==> src/rtl/norm_shift_pipe_if.sv <==
// Stream bundle between the leading-one detector, the normalizer and the float-pack stage.
// The master side drives words in and accepts results; the slave side is the normalizer.
interface norm_shift_pipe_if #(
    parameter int EXP_W = 8
);
    logic             in_valid;
    logic             in_ready;
    logic [31:0]      in_data;
    logic [5:0]       in_pos;
    logic             out_valid;
    logic             out_ready;
    logic [31:0]      out_data;
    logic [EXP_W-1:0] out_exp;
    logic             out_zero;

    modport master (
        output in_valid, in_data, in_pos, out_ready,
        input  in_ready, out_valid, out_data, out_exp, out_zero
    );

    modport slave (
        input  in_valid, in_data, in_pos, out_ready,
        output in_ready, out_valid, out_data, out_exp, out_zero
    );
endinterface

==> src/rtl/norm_shift_pipe.sv <==
// Two-stage normalizer: shifts a word so its leading one sits at bit 31, derives a biased
// exponent, flags zero words, and checks the detector's position against the data itself.
module norm_shift_pipe #(
    parameter int EXP_W    = 8,
    parameter int EXP_BIAS = 127,
    parameter int CNT_W    = 16
) (
    input  logic                   clk,
    input  logic                   rst_n,
    norm_shift_pipe_if.slave       bus,
    input  logic                   clr_stats,
    output logic                   err_pos,
    output logic [CNT_W-1:0]       cnt_words,
    output logic [CNT_W-1:0]       cnt_zero
);

    logic             s1_valid;
    logic [31:0]      s1_data;
    logic [5:0]       s1_pos;
    logic             s1_zero;
    logic             s1_bad;
    logic [4:0]       lead_idx;
    logic [31:0]      exp_full;

    logic             s2_valid;
    logic [31:0]      s2_data;
    logic [EXP_W-1:0] s2_exp;
    logic             s2_zero;

    logic             s2_adv;
    logic             s1_adv;
    logic             out_fire;

    assign s2_adv   = !s2_valid || bus.out_ready;
    assign s1_adv   = !s1_valid || s2_adv;
    assign out_fire = s2_valid && bus.out_ready;

    assign bus.in_ready  = s1_adv;
    assign bus.out_valid = s2_valid;
    assign bus.out_data  = s2_data;
    assign bus.out_exp   = s2_exp;
    assign bus.out_zero  = s2_zero;

    // A position is consistent only if shifting the leading-one bit down to bit 0 leaves exactly 1.
    always_comb begin
        s1_zero  = (s1_data == 32'd0);
        lead_idx = 5'd31 - s1_pos[4:0];
        s1_bad   = !s1_zero && (s1_pos[5] || ((s1_data >> lead_idx) != 32'd1));
        exp_full = 32'(EXP_BIAS) + 32'd31 - {26'd0, s1_pos};
    end

    always_ff @(posedge clk or negedge rst_n) begin
        if (!rst_n) begin
            s1_valid <= 1'b0;
            s1_data  <= 32'd0;
            s1_pos   <= 6'd0;
        end else if (s1_adv) begin
            s1_valid <= bus.in_valid;
            if (bus.in_valid) begin
                s1_data <= bus.in_data;
                s1_pos  <= bus.in_pos;
            end
        end
    end

    always_ff @(posedge clk or negedge rst_n) begin
        if (!rst_n) begin
            s2_valid <= 1'b0;
            s2_data  <= 32'd0;
            s2_exp   <= '0;
            s2_zero  <= 1'b0;
        end else if (s2_adv) begin
            s2_valid <= s1_valid;
            if (s1_valid) begin
                if (s1_zero) begin
                    s2_data <= 32'd0;
                    s2_exp  <= '0;
                    s2_zero <= 1'b1;
                end else if (s1_bad) begin
                    s2_data <= s1_data;
                    s2_exp  <= '0;
                    s2_zero <= 1'b0;
                end else begin
                    s2_data <= s1_data << s1_pos[4:0];
                    s2_exp  <= exp_full[EXP_W-1:0];
                    s2_zero <= 1'b0;
                end
            end
        end
    end

    // clr_stats wins over any same-cycle set or increment.
    always_ff @(posedge clk or negedge rst_n) begin
        if (!rst_n) begin
            err_pos   <= 1'b0;
            cnt_words <= '0;
            cnt_zero  <= '0;
        end else if (clr_stats) begin
            err_pos   <= 1'b0;
            cnt_words <= '0;
            cnt_zero  <= '0;
        end else begin
            if (s1_valid && s1_bad && s2_adv) begin
                err_pos <= 1'b1;
            end
            if (out_fire && (cnt_words != {CNT_W{1'b1}})) begin
                cnt_words <= cnt_words + 1'b1;
            end
            if (out_fire && s2_zero && (cnt_zero != {CNT_W{1'b1}})) begin
                cnt_zero <= cnt_zero + 1'b1;
            end
        end
    end

endmodule

==> src/flat_wrapper.sv <==
// flat-port wrapper written by rule: the top's interface ports become plain ports
module norm_shift_pipe_flat 
#(
    parameter int EXP_W    = 8,
    parameter int EXP_BIAS = 127,
    parameter int CNT_W    = 16
)
  (clk, rst_n, clr_stats, err_pos, cnt_words, cnt_zero, bus_in_valid, bus_in_data, bus_in_pos, bus_out_ready, bus_in_ready, bus_out_valid, bus_out_data, bus_out_exp, bus_out_zero);
  norm_shift_pipe_if #(.EXP_W(EXP_W)) bus_i ();
  input  logic clk;
  input  logic rst_n;
  input  logic clr_stats;
  output logic err_pos;
  output logic [CNT_W-1:0] cnt_words;
  output logic [CNT_W-1:0] cnt_zero;
  input wire logic [$bits(bus_i.in_valid)-1:0] bus_in_valid;
  input wire logic [$bits(bus_i.in_data)-1:0] bus_in_data;
  input wire logic [$bits(bus_i.in_pos)-1:0] bus_in_pos;
  input wire logic [$bits(bus_i.out_ready)-1:0] bus_out_ready;
  output wire logic [$bits(bus_i.in_ready)-1:0] bus_in_ready;
  output wire logic [$bits(bus_i.out_valid)-1:0] bus_out_valid;
  output wire logic [$bits(bus_i.out_data)-1:0] bus_out_data;
  output wire logic [$bits(bus_i.out_exp)-1:0] bus_out_exp;
  output wire logic [$bits(bus_i.out_zero)-1:0] bus_out_zero;
  assign bus_i.in_valid = bus_in_valid;
  assign bus_i.in_data = bus_in_data;
  assign bus_i.in_pos = bus_in_pos;
  assign bus_i.out_ready = bus_out_ready;
  assign bus_in_ready = bus_i.in_ready;
  assign bus_out_valid = bus_i.out_valid;
  assign bus_out_data = bus_i.out_data;
  assign bus_out_exp = bus_i.out_exp;
  assign bus_out_zero = bus_i.out_zero;
  norm_shift_pipe #(.EXP_W(EXP_W), .EXP_BIAS(EXP_BIAS), .CNT_W(CNT_W)) u_core (.clk(clk), .rst_n(rst_n), .bus(bus_i), .clr_stats(clr_stats), .err_pos(err_pos), .cnt_words(cnt_words), .cnt_zero(cnt_zero));
endmodule
==> config.mk <==
export PLATFORM = ihp-sg13g2
export DESIGN_NAME = norm_shift_pipe_flat
export DESIGN_NICKNAME = d
export VERILOG_FILES = /design/src/rtl/norm_shift_pipe_if.sv /design/src/rtl/norm_shift_pipe.sv /design/src/flat_wrapper.sv
export SDC_FILE = /design/constraint.sdc
export NUM_CORES = 1
export LEC_CHECK = 0
export ABC_AREA = 1
export BUFFER_PORTS_ARGS = -buffer_cell sg13g2_buf_2
export CORE_UTILIZATION = 40
export DETAILED_ROUTE_END_ITERATION = 6
export PLACE_DENSITY = 0.61
export SETUP_SLACK_MARGIN = 0.2
export SLEW_MARGIN = 20
export SYNTH_ARGS = -nofsm -noshare
export SYNTH_HDL_FRONTEND = slang
export SYNTH_SLANG_ARGS = --single-unit
==> constraint.sdc <==
create_clock -name clk -period 4.8 [get_ports clk]
set_input_delay 0.96 -clock clk [delete_from_list [all_inputs] [get_ports clk]]
set_output_delay 0.96 -clock clk [all_outputs]
set_load 0.01 [all_outputs]
==> summary.txt, run 1 <==
Worst setup path
  • CP Class: reg2reg
  • Cell family with most CP delay: buffers and inverters
  • Crit. End Element: register
  • CP Cell Sequence: buf_1 -> buf_1 -> buf_1 -> nand2_2 -> nand3_1 -> nand3_1 -> nand3_1 -> nand2_1 -> nor2_2 -> nand2_2 -> nor2_2 -> nand3_1 -> nand2_1 -> nand2_2 -> nand2_2 -> buf_1 -> buf_1 -> nand2_2 -> nand3_1 -> nand2_2
  • Slowest Stage Delay on Critical Path: 290 ps
  • WP buf/inv: 5
  • Crit path max fanout: 8
  • CP most frequent cell: nand2_2
  • Critical-path top delay cell: dfrbpq_1
  • Type of origin of the critical path: register
  • Crit path DAT: 3070 ps
  • Req. time, crit path: 5050 ps

Clock tree
  • CTS tree: done
  • Num CTS Buffers: between 40 and 50
  • Resized cells post-CTS: 0
  • Clock Latency Late Sink: 370 ps
  • Clock-pin slew of the registers on the worst-case setup and hold paths: ~20 ps
  • Clock sink total: approximately 110
  • Post-CTS setup repair buffer count: 0
  • Depth of the CTS H-tree: 5
  • Hold bufs inserted after CTS: 0
  • Root Driver: buf_8
  • Largest buffer count on any clock path: 3

Die
  • Die footprint: roughly 49,000 µm²
  • Die width: between 200 and 250 µm
  • Initial Util: 0.412
  • Site Rows: 48
  • Boundary Pins: roughly 120
  • Die H: around 220 µm
  • CORE AREA: around 34,000 µm²
  • Num tapcells: 0

Global route
  • Initial antenna violation count: 0
  • Largest net degree at the start of global routing: 17
  • First-pass GRT wire length: roughly 53 mm
  • Global route total overflow: 0
  • GRT Util Overall: 0.0950
  • Vias in the first global route: about 7,900

Route
  • Vias per cell: 6.15
  • Final ANT Viol Nets: 0
  • WL/cell: ~28 µm
  • 1st-iter DRT viols: slightly below 500
  • DRT Pass-1 Iters: 4
  • Via count: between 7,000 and 8,000
  • Routed wire length: about 35 mm
  • DRC: 0

STA
  • Hold_ws: ~290 ps
  • Max-fanout violation count: 1
  • Setup Viol. Count Final: 0
  • Max Clk Rate: about 350 MHz
  • Slew HR: 0.775
  • Hold Vio Cnt, Final: 0
  • Fin crit period: between 2000 and 3000 ps
  • Worst slew pin tran: about 570 ps
  • Period utilisation layout: 0.588
  • Slew Limit Fails: 0
  • Setup TNS: 0 ps
  • PnR worst setup slack: a little under 2000 ps
  • Clock Skews: between 15 and 20 ps
  • RSZ-0062 raised after global routing: no

Pwr
  • Peak supply drop: 4.37 mV
  • Leak pwr: ~1200 nW
  • PwrDens: 221 nW/µm²

Logic synthesis
  • Synth cell types: 30
  • Mapped Cells: between 1,000 and 1,500
  • Post-synthesis xor/xnor area fraction: 0.00104
  • Post-synthesis mux area share: 0.00522
  • Register area share after synthesis: 0.398
  • Complex-gate fraction of the synthesized area: 0.0900
  • Syn_nets: ~1,100
  • Register bit total from synthesis: 113
  • Cell Area, Synth: between 10,000 and 15,000 µm²
  • Yosys warns: 1
  • Largest family of logic cells by synthesized area: simple AND/OR/NAND/NOR gates
  • Post-synthesis simple-gate area fraction: 0.406
  • Syn avg cell area: 13.6 µm²

Placement
  • I/O Buffers: 118
  • GP Congestion: between 0.5 and 0.6
  • Post-DP HPWL: approximately 28 mm
  • Pre-CTS setup slack: 2030 ps
  • Placed cell area: around 15,000 µm²

Status
  • Status: complete, but fails checks
  • Violated checks: fanout limit

Layout
  • Final Util: 0.486
  • Synth-to-Final Area Change: 18.1%
  • Nets@finish: 1,274
  • Share of post-route cells with drive strength above 1: 0.263
  • Cell area after layout: approximately 16,000 µm²
  • Final antenna diode count: 0

Run
  • Max Cap Violations: 0

Min path
  • Hold Crit Class: reg2reg
-- synth_stat cells, drive strengths merged --
cell | instances | area share
a221oi | 8 | 0.0083
xnor2 | 1 | 0.0010
and2 | 6 | 0.0039
inv | 78 | 0.034
nand2b | 10 | 0.0065
a21o | 8 | 0.0073
mux2 | 4 | 0.0052
and3 | 3 | 0.0027
nand4 | 11 | 0.0086
nor4 | 10 | 0.0078
nor3 | 10 | 0.0076
dfrbpq | 113 | 0.40
nand3 | 203 | 0.13
o21ai | 26 | 0.017
nor2 | 81 | 0.046
buf | 69 | 0.066
nand2 | 288 | 0.19
nor2b | 7 | 0.0053
a21oi | 88 | 0.057
-- final timing paths --
| path | from | to | slack, ps | depth (start not counted) |
|---|---|---|---|---|
| setup / recovery | u_core.s1_pos[0] | u_core.bus.out_data[19] | 1980 | 20 |
| hold / removal | u_core.bus.out_exp[2] | u_core.bus.out_exp[2] | 290 | 2 |
| hold reg to reg | u_core.bus.out_exp[2] | u_core.bus.out_exp[2] | 290 | 2 |
| setup reg to reg | u_core.s1_pos[0] | u_core.bus.out_data[19] | 1980 | 20 |
| min in group asynchronous | rst_n | u_core.cnt_zero[4] | 830 | 1 |
| max in group asynchronous | rst_n | u_core.s1_pos[3] | 2910 | 5 |
-- routing by layer --
metal	vias up	track usage	wire length, µm
Metal1	3917	-	-
Metal2	3543	0.225	17200
Metal3	183	0.160	16100
Metal4	2	0.00116	1330
Metal5	-	0	36
-- area by class of cell --
cell class	count	area, µm²
Sequential cell	113	5540
Multi-Input combinational cell	764	6990
Inverter	78	472
Timing Repair Buffer	225	1850
Clock buffer	49	1500
Fill cell	2032	17400
Clock inverter	15	81.6
-- sequential cells by signal (all words and copies together), names as in the netlist --
register and count:
u_core.bus.out_data 32, u_core.err_pos 1, u_core.bus.out_exp 7, u_core.bus.out_valid 1
u_core.s1_valid 1, u_core.cnt_words 16, u_core.bus.out_zero 1, u_core.s1_data 32
u_core.s1_pos 6, u_core.cnt_zero 16
-- power breakdown --
group / internal [mW] / switching [mW] / total (mW)
Combinational: 0.262 / 0.471 / 0.733
Sequential: 1.43 / 0.0734 / 1.50
Clock: 0.995 / 0.400 / 1.40
-- metrics by stage --
stage	total power, mW	cells
2_1_floorplan	2.00	1024
3_3_place_gp	2.24	1180
3_5_place_dp	2.24	1180
4_1_cts	3.65	1244
5_1_grt	3.79	1244
6_report	3.63	1244
-- cells by family after synthesis --
group | after synthesis
simple gates | 629
buf+inv | 147
compound gates | 130
flops | 113
mux | 4
xor+xnor | 1
-- placed cells by master, fill, tap and decap left out, types with 3 or more instances in the layout --
cell,synthesis,layout
nand3_1,203,203
nand2_1,151,151
nand2_2,137,137
buf_2,14,118
dfrbpq_1,113,113
buf_1,30,107
inv_1,73,88
a21oi_1,88,88
nor2_1,68,68
buf_8,9,33
o21ai_1,26,26
buf_16,4,16
nor2_2,13,13
nand4_1,11,11
nor4_1,10,10
nand2b_1,10,10
a21o_1,8,8
nor3_1,8,8
a221oi_1,8,8
and2_1,6,6
mux2_1,4,4
nor2b_1,4,4
inv_2,3,3
nor2b_2,3,3
and3_1,3,3
-- worst register-to-register path: stages, from the launching register on --
cell	delay, ps
dfrbpq_1	290
buf_1	220
buf_1	240
buf_1	230
nand2_2	80
nand3_1	70
nand3_1	130
nand3_1	90
nand2_1	70
nor2_2	70
nand2_2	60
nor2_2	60
nand3_1	70
nand2_1	50
nand2_2	130
nand2_2	120
buf_1	260
buf_1	270
nand2_2	80
nand3_1	60
nand2_2	50
Note: power is estimated with default switching activity, not from simulation.
==> run 2: changes to the inputs <==
- ABC_AREA: 1 -> 0
- PLACE_DENSITY: 0.61 -> 0.64
- clock period: 4.8 -> 2.4 ns (I/O delays scaled with it)
==> run 2 against run 1 <==
Synthesized area rose by 1.4%. Largest cell class unchanged. Register-to-register slack got worse by 1700 ps. Sequential power rose by 99%. Cell area rose by 4.2%. The flow still finishes with violations (fanout limit). Largest power group unchanged. First-iteration DRC count fell by 24%. Setup slack got worse by 1700 ps. Non-clock buffer count rose by 40. Critical path depth fell by 9. Synthesized cell count fell by 19%. Sequential share of layout area fell by 1.3 points. Worst hold slack got worse by 8.1 ps.
==> summary.txt, run 2 <==
Worst setup path
  • CP Class: reg2reg
  • R2R depth: 11 (-45%)
  • R2R Setup Slk: 320 ps (-1660 ps)
  • Crit path max fanout: 8 (unchanged)
  • Crit path DAT: 2320 ps (-750 ps)
  • RR Startpoint: u_core.s1_pos[1]
  • Crit. End Element: register
  • Type of origin of the critical path: register
  • Req. time, crit path: 2640 ps (-2410 ps)
  • Critical R2R Capture: u_core.bus.out_data[10]

Logic synthesis
  • Area contributors post-synth: dfrbpq_1 (39%), mux2_1 (11%), mux4_1 (11%)
  • Syn_nets: 874 (-18%)
  • Yosys warns: 1 (unchanged)
  • Post-synthesis simple-gate area fraction: 0.206 (-0.201)
  • Cell Area, Synth: 14,100 µm² (+1.4%)
  • Syn avg cell area: 17.0 µm² (+25%)
  • Post-synthesis xor/xnor area fraction: 0.0288 (+0.0278)
  • Complex-gate fraction of the synthesized area: 0.0837 (-0.00628)
  • Synth cell types: 32 (+6.7%)
  • Register area share after synthesis: 0.392 (-0.00546)
  • Mapped Cells: 831 (-19%)
  • Top-area cell type share of the netlist area: 0.392 (-0.00546)
  • Synth cell count leaders: dfrbpq_1 (113), nand2_1 (93), mux2_1 (84)
  • Top-count cell post-synth: dfrbpq_1
  • Yosys top cell by area: dfrbpq_1
  • Post-synthesis mux area share: 0.215 (+0.210)
  • Register bit total from synthesis: 113 (unchanged)
  • Largest family of logic cells by synthesized area: multiplexers
  • Synth Flop Type: dfrbpq_1

Global route
  • Initial antenna violation count: 0 (unchanged)
  • Vias in the first global route: 7,145 (-9.8%)
  • GRT Util Overall: 0.0867 (-0.00834)
  • Largest net degree at the start of global routing: 17 (unchanged)
  • Global route total overflow: 0 (unchanged)
  • First-pass GRT wire length: 49.6 mm (-7.2%)

Layout
  • Commonest non-fill, non-tap cell in the layout: buf_2
  • Share of post-route cells with drive strength above 1: 0.200 (-0.0629)
  • Synth-to-Final Area Change: 21.4%
  • Nets@finish: 1,095 (-14%)
  • Cell area after layout: 17,100 µm² (+4.2%)
  • Commonest non-fill, non-tap cells in the layout: buf_2 (139), buf_1 (112), dfrbpq_1 (108), nand2_1 (93), mux2_1 (81)
  • Final antenna diode count: 0 (unchanged)

Clock tree
  • Clock-pin slew of the registers on the worst-case setup and hold paths: 20 ps (about the same)
  • Num CTS Buffers: 49 (unchanged)
  • Clock sink total: 113 (unchanged)
  • Root Driver: buf_8
  • Depth of the CTS H-tree: 5 (unchanged)
  • Largest buffer count on any clock path: 3 (unchanged)
  • CTS tree: done
  • Clock Latency Late Sink: 380 ps (about the same)

STA
  • Max Clk Rate: 481 MHz (+36%)
  • Slew HR: 0.823 (+0.0488)
  • Period utilisation layout: 0.866 (+0.278)
  • Fin crit period: 2080 ps (-744 ps)
  • RSZ-0062 raised after global routing: yes
  • Max-fanout violation count: 1 (unchanged)
  • Setup TNS: 0 ps (unchanged)
  • Slew Limit Fails: 0 (unchanged)
  • Clock Skews: 16.7 ps (-1.04 ps)
  • Hold Vio Cnt, Final: 0 (unchanged)
  • Worst slew pin tran: 443 ps (-122 ps)
  • Setup Viol. Count Final: 0 (unchanged)

Pwr
  • Leak pwr: 1210 nW (+2.6%)
  • Total chip power: 7.34 mW (+100%)
  • Peak supply drop: 10.2 mV (+130%)
  • PwrDens: 428 nW/µm² (+94%)

Min path
  • Hold endpoint: u_core.s1_valid
  • HP Start: bus_in_valid
  • Hold Crit Class: in2reg
  • Hold path depth: 2 (unchanged)

Route
  • Final ANT Viol Nets: 0 (unchanged)
  • DRC: 0 (unchanged)
  • Vias per cell: 6.44 (+4.8%)
  • WL/cell: 30.5 µm (+9.6%)
  • DRT Pass-1 Iters: 4 (unchanged)
  • Via count: 6,860 (-10%)
  • 1st-iter DRT viols: 370 (-24%)
  • Routed wire length: 32.5 mm (-6.2%)

Die
  • Boundary Pins: 119 (unchanged)
  • Die width: 223 µm (+0.59%)
  • Die H: 223 µm (+0.59%)
  • Initial Util: 0.407 (-0.00487)
  • Num tapcells: 0 (unchanged)
  • Die footprint: 49,600 µm² (+1.2%)
  • CORE AREA: 34,700 µm² (+2.6%)
  • Site Rows: 49 (+2.1%)

Placement
  • Placed cell area: 15,300 µm² (+3.3%)
  • GP Congestion: 0.524 (+1.3%)
  • Post-DP HPWL: 25.4 mm (-10%)
  • I/O Buffers: 118 (unchanged)

Status
  • Status: complete, but fails checks
  • Violated checks: fanout limit

Run
  • Max Cap Violations: 0 (unchanged)
-- run 2: power breakdown --
group	switching [mW]	internal (mW)	total, mW
clock	0.777	1.99	2.77
sequential	0.164	2.82	2.99
combinational	0.776	0.804	1.58
-- run 2: worst max path at each step --
stage,from,to,slack (ps),cells past startpoint
detailed placement,u_core.s1_pos[1],u_core.bus.out_data[6],160,12
floorplan,u_core.s1_pos[1],u_core.bus.out_data[10],470,12
CTS,u_core.s1_pos[1],u_core.bus.out_exp[7],200,13
global placement,u_core.s1_pos[1],u_core.bus.out_exp[7],170,12
finish,u_core.s1_pos[1],u_core.bus.out_data[10],320,11
global route,u_core.s1_pos[1],u_core.bus.out_data[6],190,12
-- run 2: cell families after synthesis --
logic type      Yosys count
compound gates          117
mux                     124
xor+xnor                 28
simple gates            333
buf+inv                 116
flops                   113
-- run 2: critical path, stage by stage (launching register included) --
cell,delay (ps)
dfrbpq_2,240
buf_8,120
mux2_2,210
mux4_1,220
a221oi_1,190
and3_1,160
nand4_1,150
buf_1,100
buf_1,80
a221oi_1,180
buf_2,180
a21o_1,130
-- run 2: routing by layer --
metal	up-vias	routed length [µm]	track usage	part of all wire
Metal5	-	37	0	0.0011
Metal4	6	1130	0.00328	0.035
Metal3	167	15300	0.146	0.47
Metal2	3175	16000	0.203	0.49
Metal1	3512	-	-	-
-- run 2: stage by stage --
stage | setup slack (ps) | instances | hold slack [ps] | utilization
final | 321 | 1065 | 277 | 0.494
after global routing | 187 | 1065 | 234 | 0.494
after CTS | 203 | 1054 | 253 | 0.489
after detailed placement | 161 | 989 | 278 | 0.442
after global placement | 168 | 989 | 278 | 0.442
after floorplan | 468 | 831 | 283 | -
-- run 2: final cells by class --
class	instances	area, µm²
Fill cell	2010	17500
Sequential cell	113	5540
Inverter	21	118
Timing Repair Buffer	265	2350
Clock buffer	49	1500
Clock inverter	15	81.6
Multi-Input combinational cell	602	7530
-- run 2: what timing repair did --
action,4_1_cts,5_1_grt
resized for setup,6,28
hold buffers,0,0
endpoints found under the setup margin,24,40
setup buffers,1,11
pin swaps,1,5
==> run 3: changes to the inputs <==
- CORE_UTILIZATION: 40 -> 42
- PLACE_DENSITY: 0.64 -> 0.66
==> run 3 against run 2 <==
The run still ends with fanout limit unresolved. First-iteration DRC count is 8.1% higher. Die area decreased by 4.0%. Global-route usage grew 0.20 points. Clock skew is 12 ps lower. Sequential share of layout area barely moved. Via count up 1.0%. Flip-flop and latch count stayed put. Fmax fell by 1.5%. Setup slack got worse by 32 ps. Critical path depth rose by 2. Register-to-register slack worse by 30 ps. Largest power group unchanged.
==> summary.txt, run 3 (synthesis results as in run 2) <==
Status
  • Status: complete, but fails checks
  • Violated checks: fanout limit

Die
  • Initial Util: 0.425 (+0.0183)
  • Site Rows: 48 (-2.0%)
  • Die footprint: 47,600 µm² (-4.0%)
  • Num tapcells: 0 (unchanged)
  • Boundary Pins: 119 (unchanged)
  • CORE AREA: 33,200 µm² (-4.3%)
  • Die H: 218 µm (-2.0%)
  • Die width: 218 µm (-2.0%)

Global route
  • Vias in the first global route: 7,121 (-0.34%)
  • GRT Util Overall: 0.0887 (+0.00202)
  • Global route total overflow: 0 (unchanged)
  • Largest net degree at the start of global routing: 17 (unchanged)
  • Initial antenna violation count: 0 (unchanged)
  • First-pass GRT wire length: 48.8 mm (-1.6%)

Layout
  • Commonest non-fill, non-tap cell in the layout: buf_2
  • Share of post-route cells with drive strength above 1: 0.198 (-0.00207)
  • Layout fillers: 1,901 (-5.4%)
  • Final antenna diode count: 0 (unchanged)
  • Final Util: 0.516 (+0.0219)
  • Final std cells w/o fill: 1,061 (-0.38%)
  • Synth-to-Final Area Change: 21.3% (about the same)
  • Nets@finish: 1,091 (-0.37%)
  • Commonest non-fill, non-tap cells in the layout: buf_2 (138), dfrbpq_1 (109), buf_1 (108), nand2_1 (93), mux2_1 (82)

Worst setup path
  • Crit path DAT: 2360 ps (+40 ps)
  • R2R Setup Slk: 290 ps (-30 ps)
  • R2R depth: 13 (+2)
  • Crit path max fanout: 8 (unchanged)
  • Critical R2R Capture: u_core.bus.out_data[24]
  • Type of origin of the critical path: register
  • Req. time, crit path: 2640 ps (about the same)
  • Critical Path Start: u_core.s1_pos[1]
  • Slowest Stage Delay on Critical Path: 240 ps (about the same)
  • RR Startpoint: u_core.s1_pos[1]
  • CP Cell Sequence: buf_8 -> buf_8 -> mux2_1 -> mux4_1 -> or4_1 -> a22oi_1 -> nand4_1 -> a221oi_1 -> buf_4 -> buf_1 -> buf_1 -> o21ai_1 -> nand3_1
  • CP Class: reg2reg
  • Crit. End Element: register
  • Critical-path top delay cell: mux4_1

Pwr
  • Seq pwr share: 0.407 (about the same)
  • Leak pwr: 1110 nW (-8.0%)
  • Switching share of total power: 0.235 (+0.00116)
  • Power share of the clock group: 0.377 (about the same)
  • Switch Pwr: 1.73 mW (+0.58%)
  • PwrDens: 429 nW/µm² (+0.14%)
  • Int Power: 5.61 mW (about the same)
  • Combinational power share: 0.216 (about the same)
  • Peak supply drop: 4.83 mV (-52%)
  • Total chip power: 7.34 mW (about the same)

Route
  • Via count: 6,932 (+1.0%)
  • 1st-iter DRT viols: 400 (+8.1%)
  • DRC: 0 (unchanged)
  • DRT Pass-1 Iters: 4 (unchanged)
  • Final ANT Viol Nets: 0 (unchanged)
  • Routed wire length: 32.3 mm (-0.57%)
  • WL/cell: 30.4 µm (-0.19%)
  • Vias per cell: 6.53 (+1.4%)
  • DR WL Metal4: 1.20 mm (+6.0%)
  • Metal2 wire length: 16.2 mm (+1.2%)
  • Metal3 routed WL: 14.9 mm (-2.8%)

Min path
  • Hold Crit Class: in2reg
  • Hold path depth: 2 (unchanged)
  • HP Start: clr_stats
  • Hold endpoint: u_core.cnt_words[15]

Clock tree
  • Root Driver: buf_8
  • Clock sink total: 113 (unchanged)
  • Largest buffer count on any clock path: 3 (unchanged)
  • Clock-pin slew of the registers on the worst-case setup and hold paths: 20 ps (about the same)
  • CTS tree: done
  • Num CTS Buffers: 49 (unchanged)
  • Depth of the CTS H-tree: 5 (unchanged)
  • Clock Latency Late Sink: 370 ps (about the same)

STA
  • Slew HR: 0.824 (about the same)
  • Fin crit period: 2110 ps (+32.3 ps)
  • Hold Vio Cnt, Final: 0 (unchanged)
  • Slew Limit Fails: 0 (unchanged)
  • PnR worst setup slack: 289 ps (-32.3 ps)
  • Setup TNS: 0 ps (unchanged)
  • Clock Skews: 4.62 ps (-12.0 ps)
  • Period utilisation layout: 0.880 (+0.0134)
  • Worst slew pin tran: 441 ps (-1.31 ps)
  • Max-fanout violation count: 1 (unchanged)
  • Max Clk Rate: 474 MHz (-1.5%)
  • RSZ-0062 raised after global routing: no
  • Setup Viol. Count Final: 0 (unchanged)

Placement
  • GP Congestion: 0.532 (+1.5%)
  • Post-DP HPWL: 25.1 mm (-1.2%)
  • I/O Buffers: 118 (unchanged)
  • Pre-CTS setup slack: 136 ps (-25.6 ps)
  • Placed cells: 986 (-0.30%)

Run
  • Max Cap Violations: 0 (unchanged)
==> run 3: area by class of cell <==
class	instances	area [µm²]	share of cell area
Inverter	21	116	0.00678
Clock inverter	15	81.6	0.00477
Sequential cell	113	5540	0.324
Timing Repair Buffer	261	2340	0.137
Multi-Input combinational cell	602	7530	0.440
Clock buffer	49	1500	0.0879
==> run 3: worst max path at each step <==
stage | endpoint | cells after the start
floorplan | u_core.bus.out_data[10] | 12
global placement | u_core.bus.out_data[10] | 13
detailed placement | u_core.bus.out_data[8] | 13
CTS | u_core.bus.out_data[22] | 13
global route | u_core.bus.out_data[24] | 14
finish | u_core.bus.out_data[24] | 13
==> run 3: power groups by stage <==
stage	Clock, mW	Sequential [mW]	Combinational (mW)
2_1_floorplan	0	2.91	1.13
3_3_place_gp	0	2.99	1.52
3_5_place_dp	0	3.00	1.52
4_1_cts	2.79	2.98	1.53
5_1_grt	2.89	3.01	1.71
6_report	2.77	2.99	1.59
==> run 3: layer usage <==
| layer | part of all wire | global-route usage |
|---|---|---|
| Metal3 | 0.46 | 0.147 |
| Metal4 | 0.037 | 0.00222 |
| Metal2 | 0.50 | 0.211 |
| Metal5 | 0.00099 | 0.000511 |
==> run 3: through the flow <==
stage	instance area [µm²]	hold WS, ps
after floorplan	14100	283
after global placement	15300	273
after detailed placement	15300	277
after CTS	16900	248
after global routing	17100	254
final	17100	275
==> run 3: worst max-delay path: cells and delay by family, from the launching register on <==
kind	cells	cell delay, ps
flops	1	210
mux	2	420
simple gates	3	430
buf+inv	5	570
compound gates	3	380
==> run 3: timing repair <==
item,4_1_cts,5_1_grt
hold buffers,0,0
gates resized for setup,7,31
setup endpoints to repair,25,39
pin swaps,1,4
setup buffers,1,10
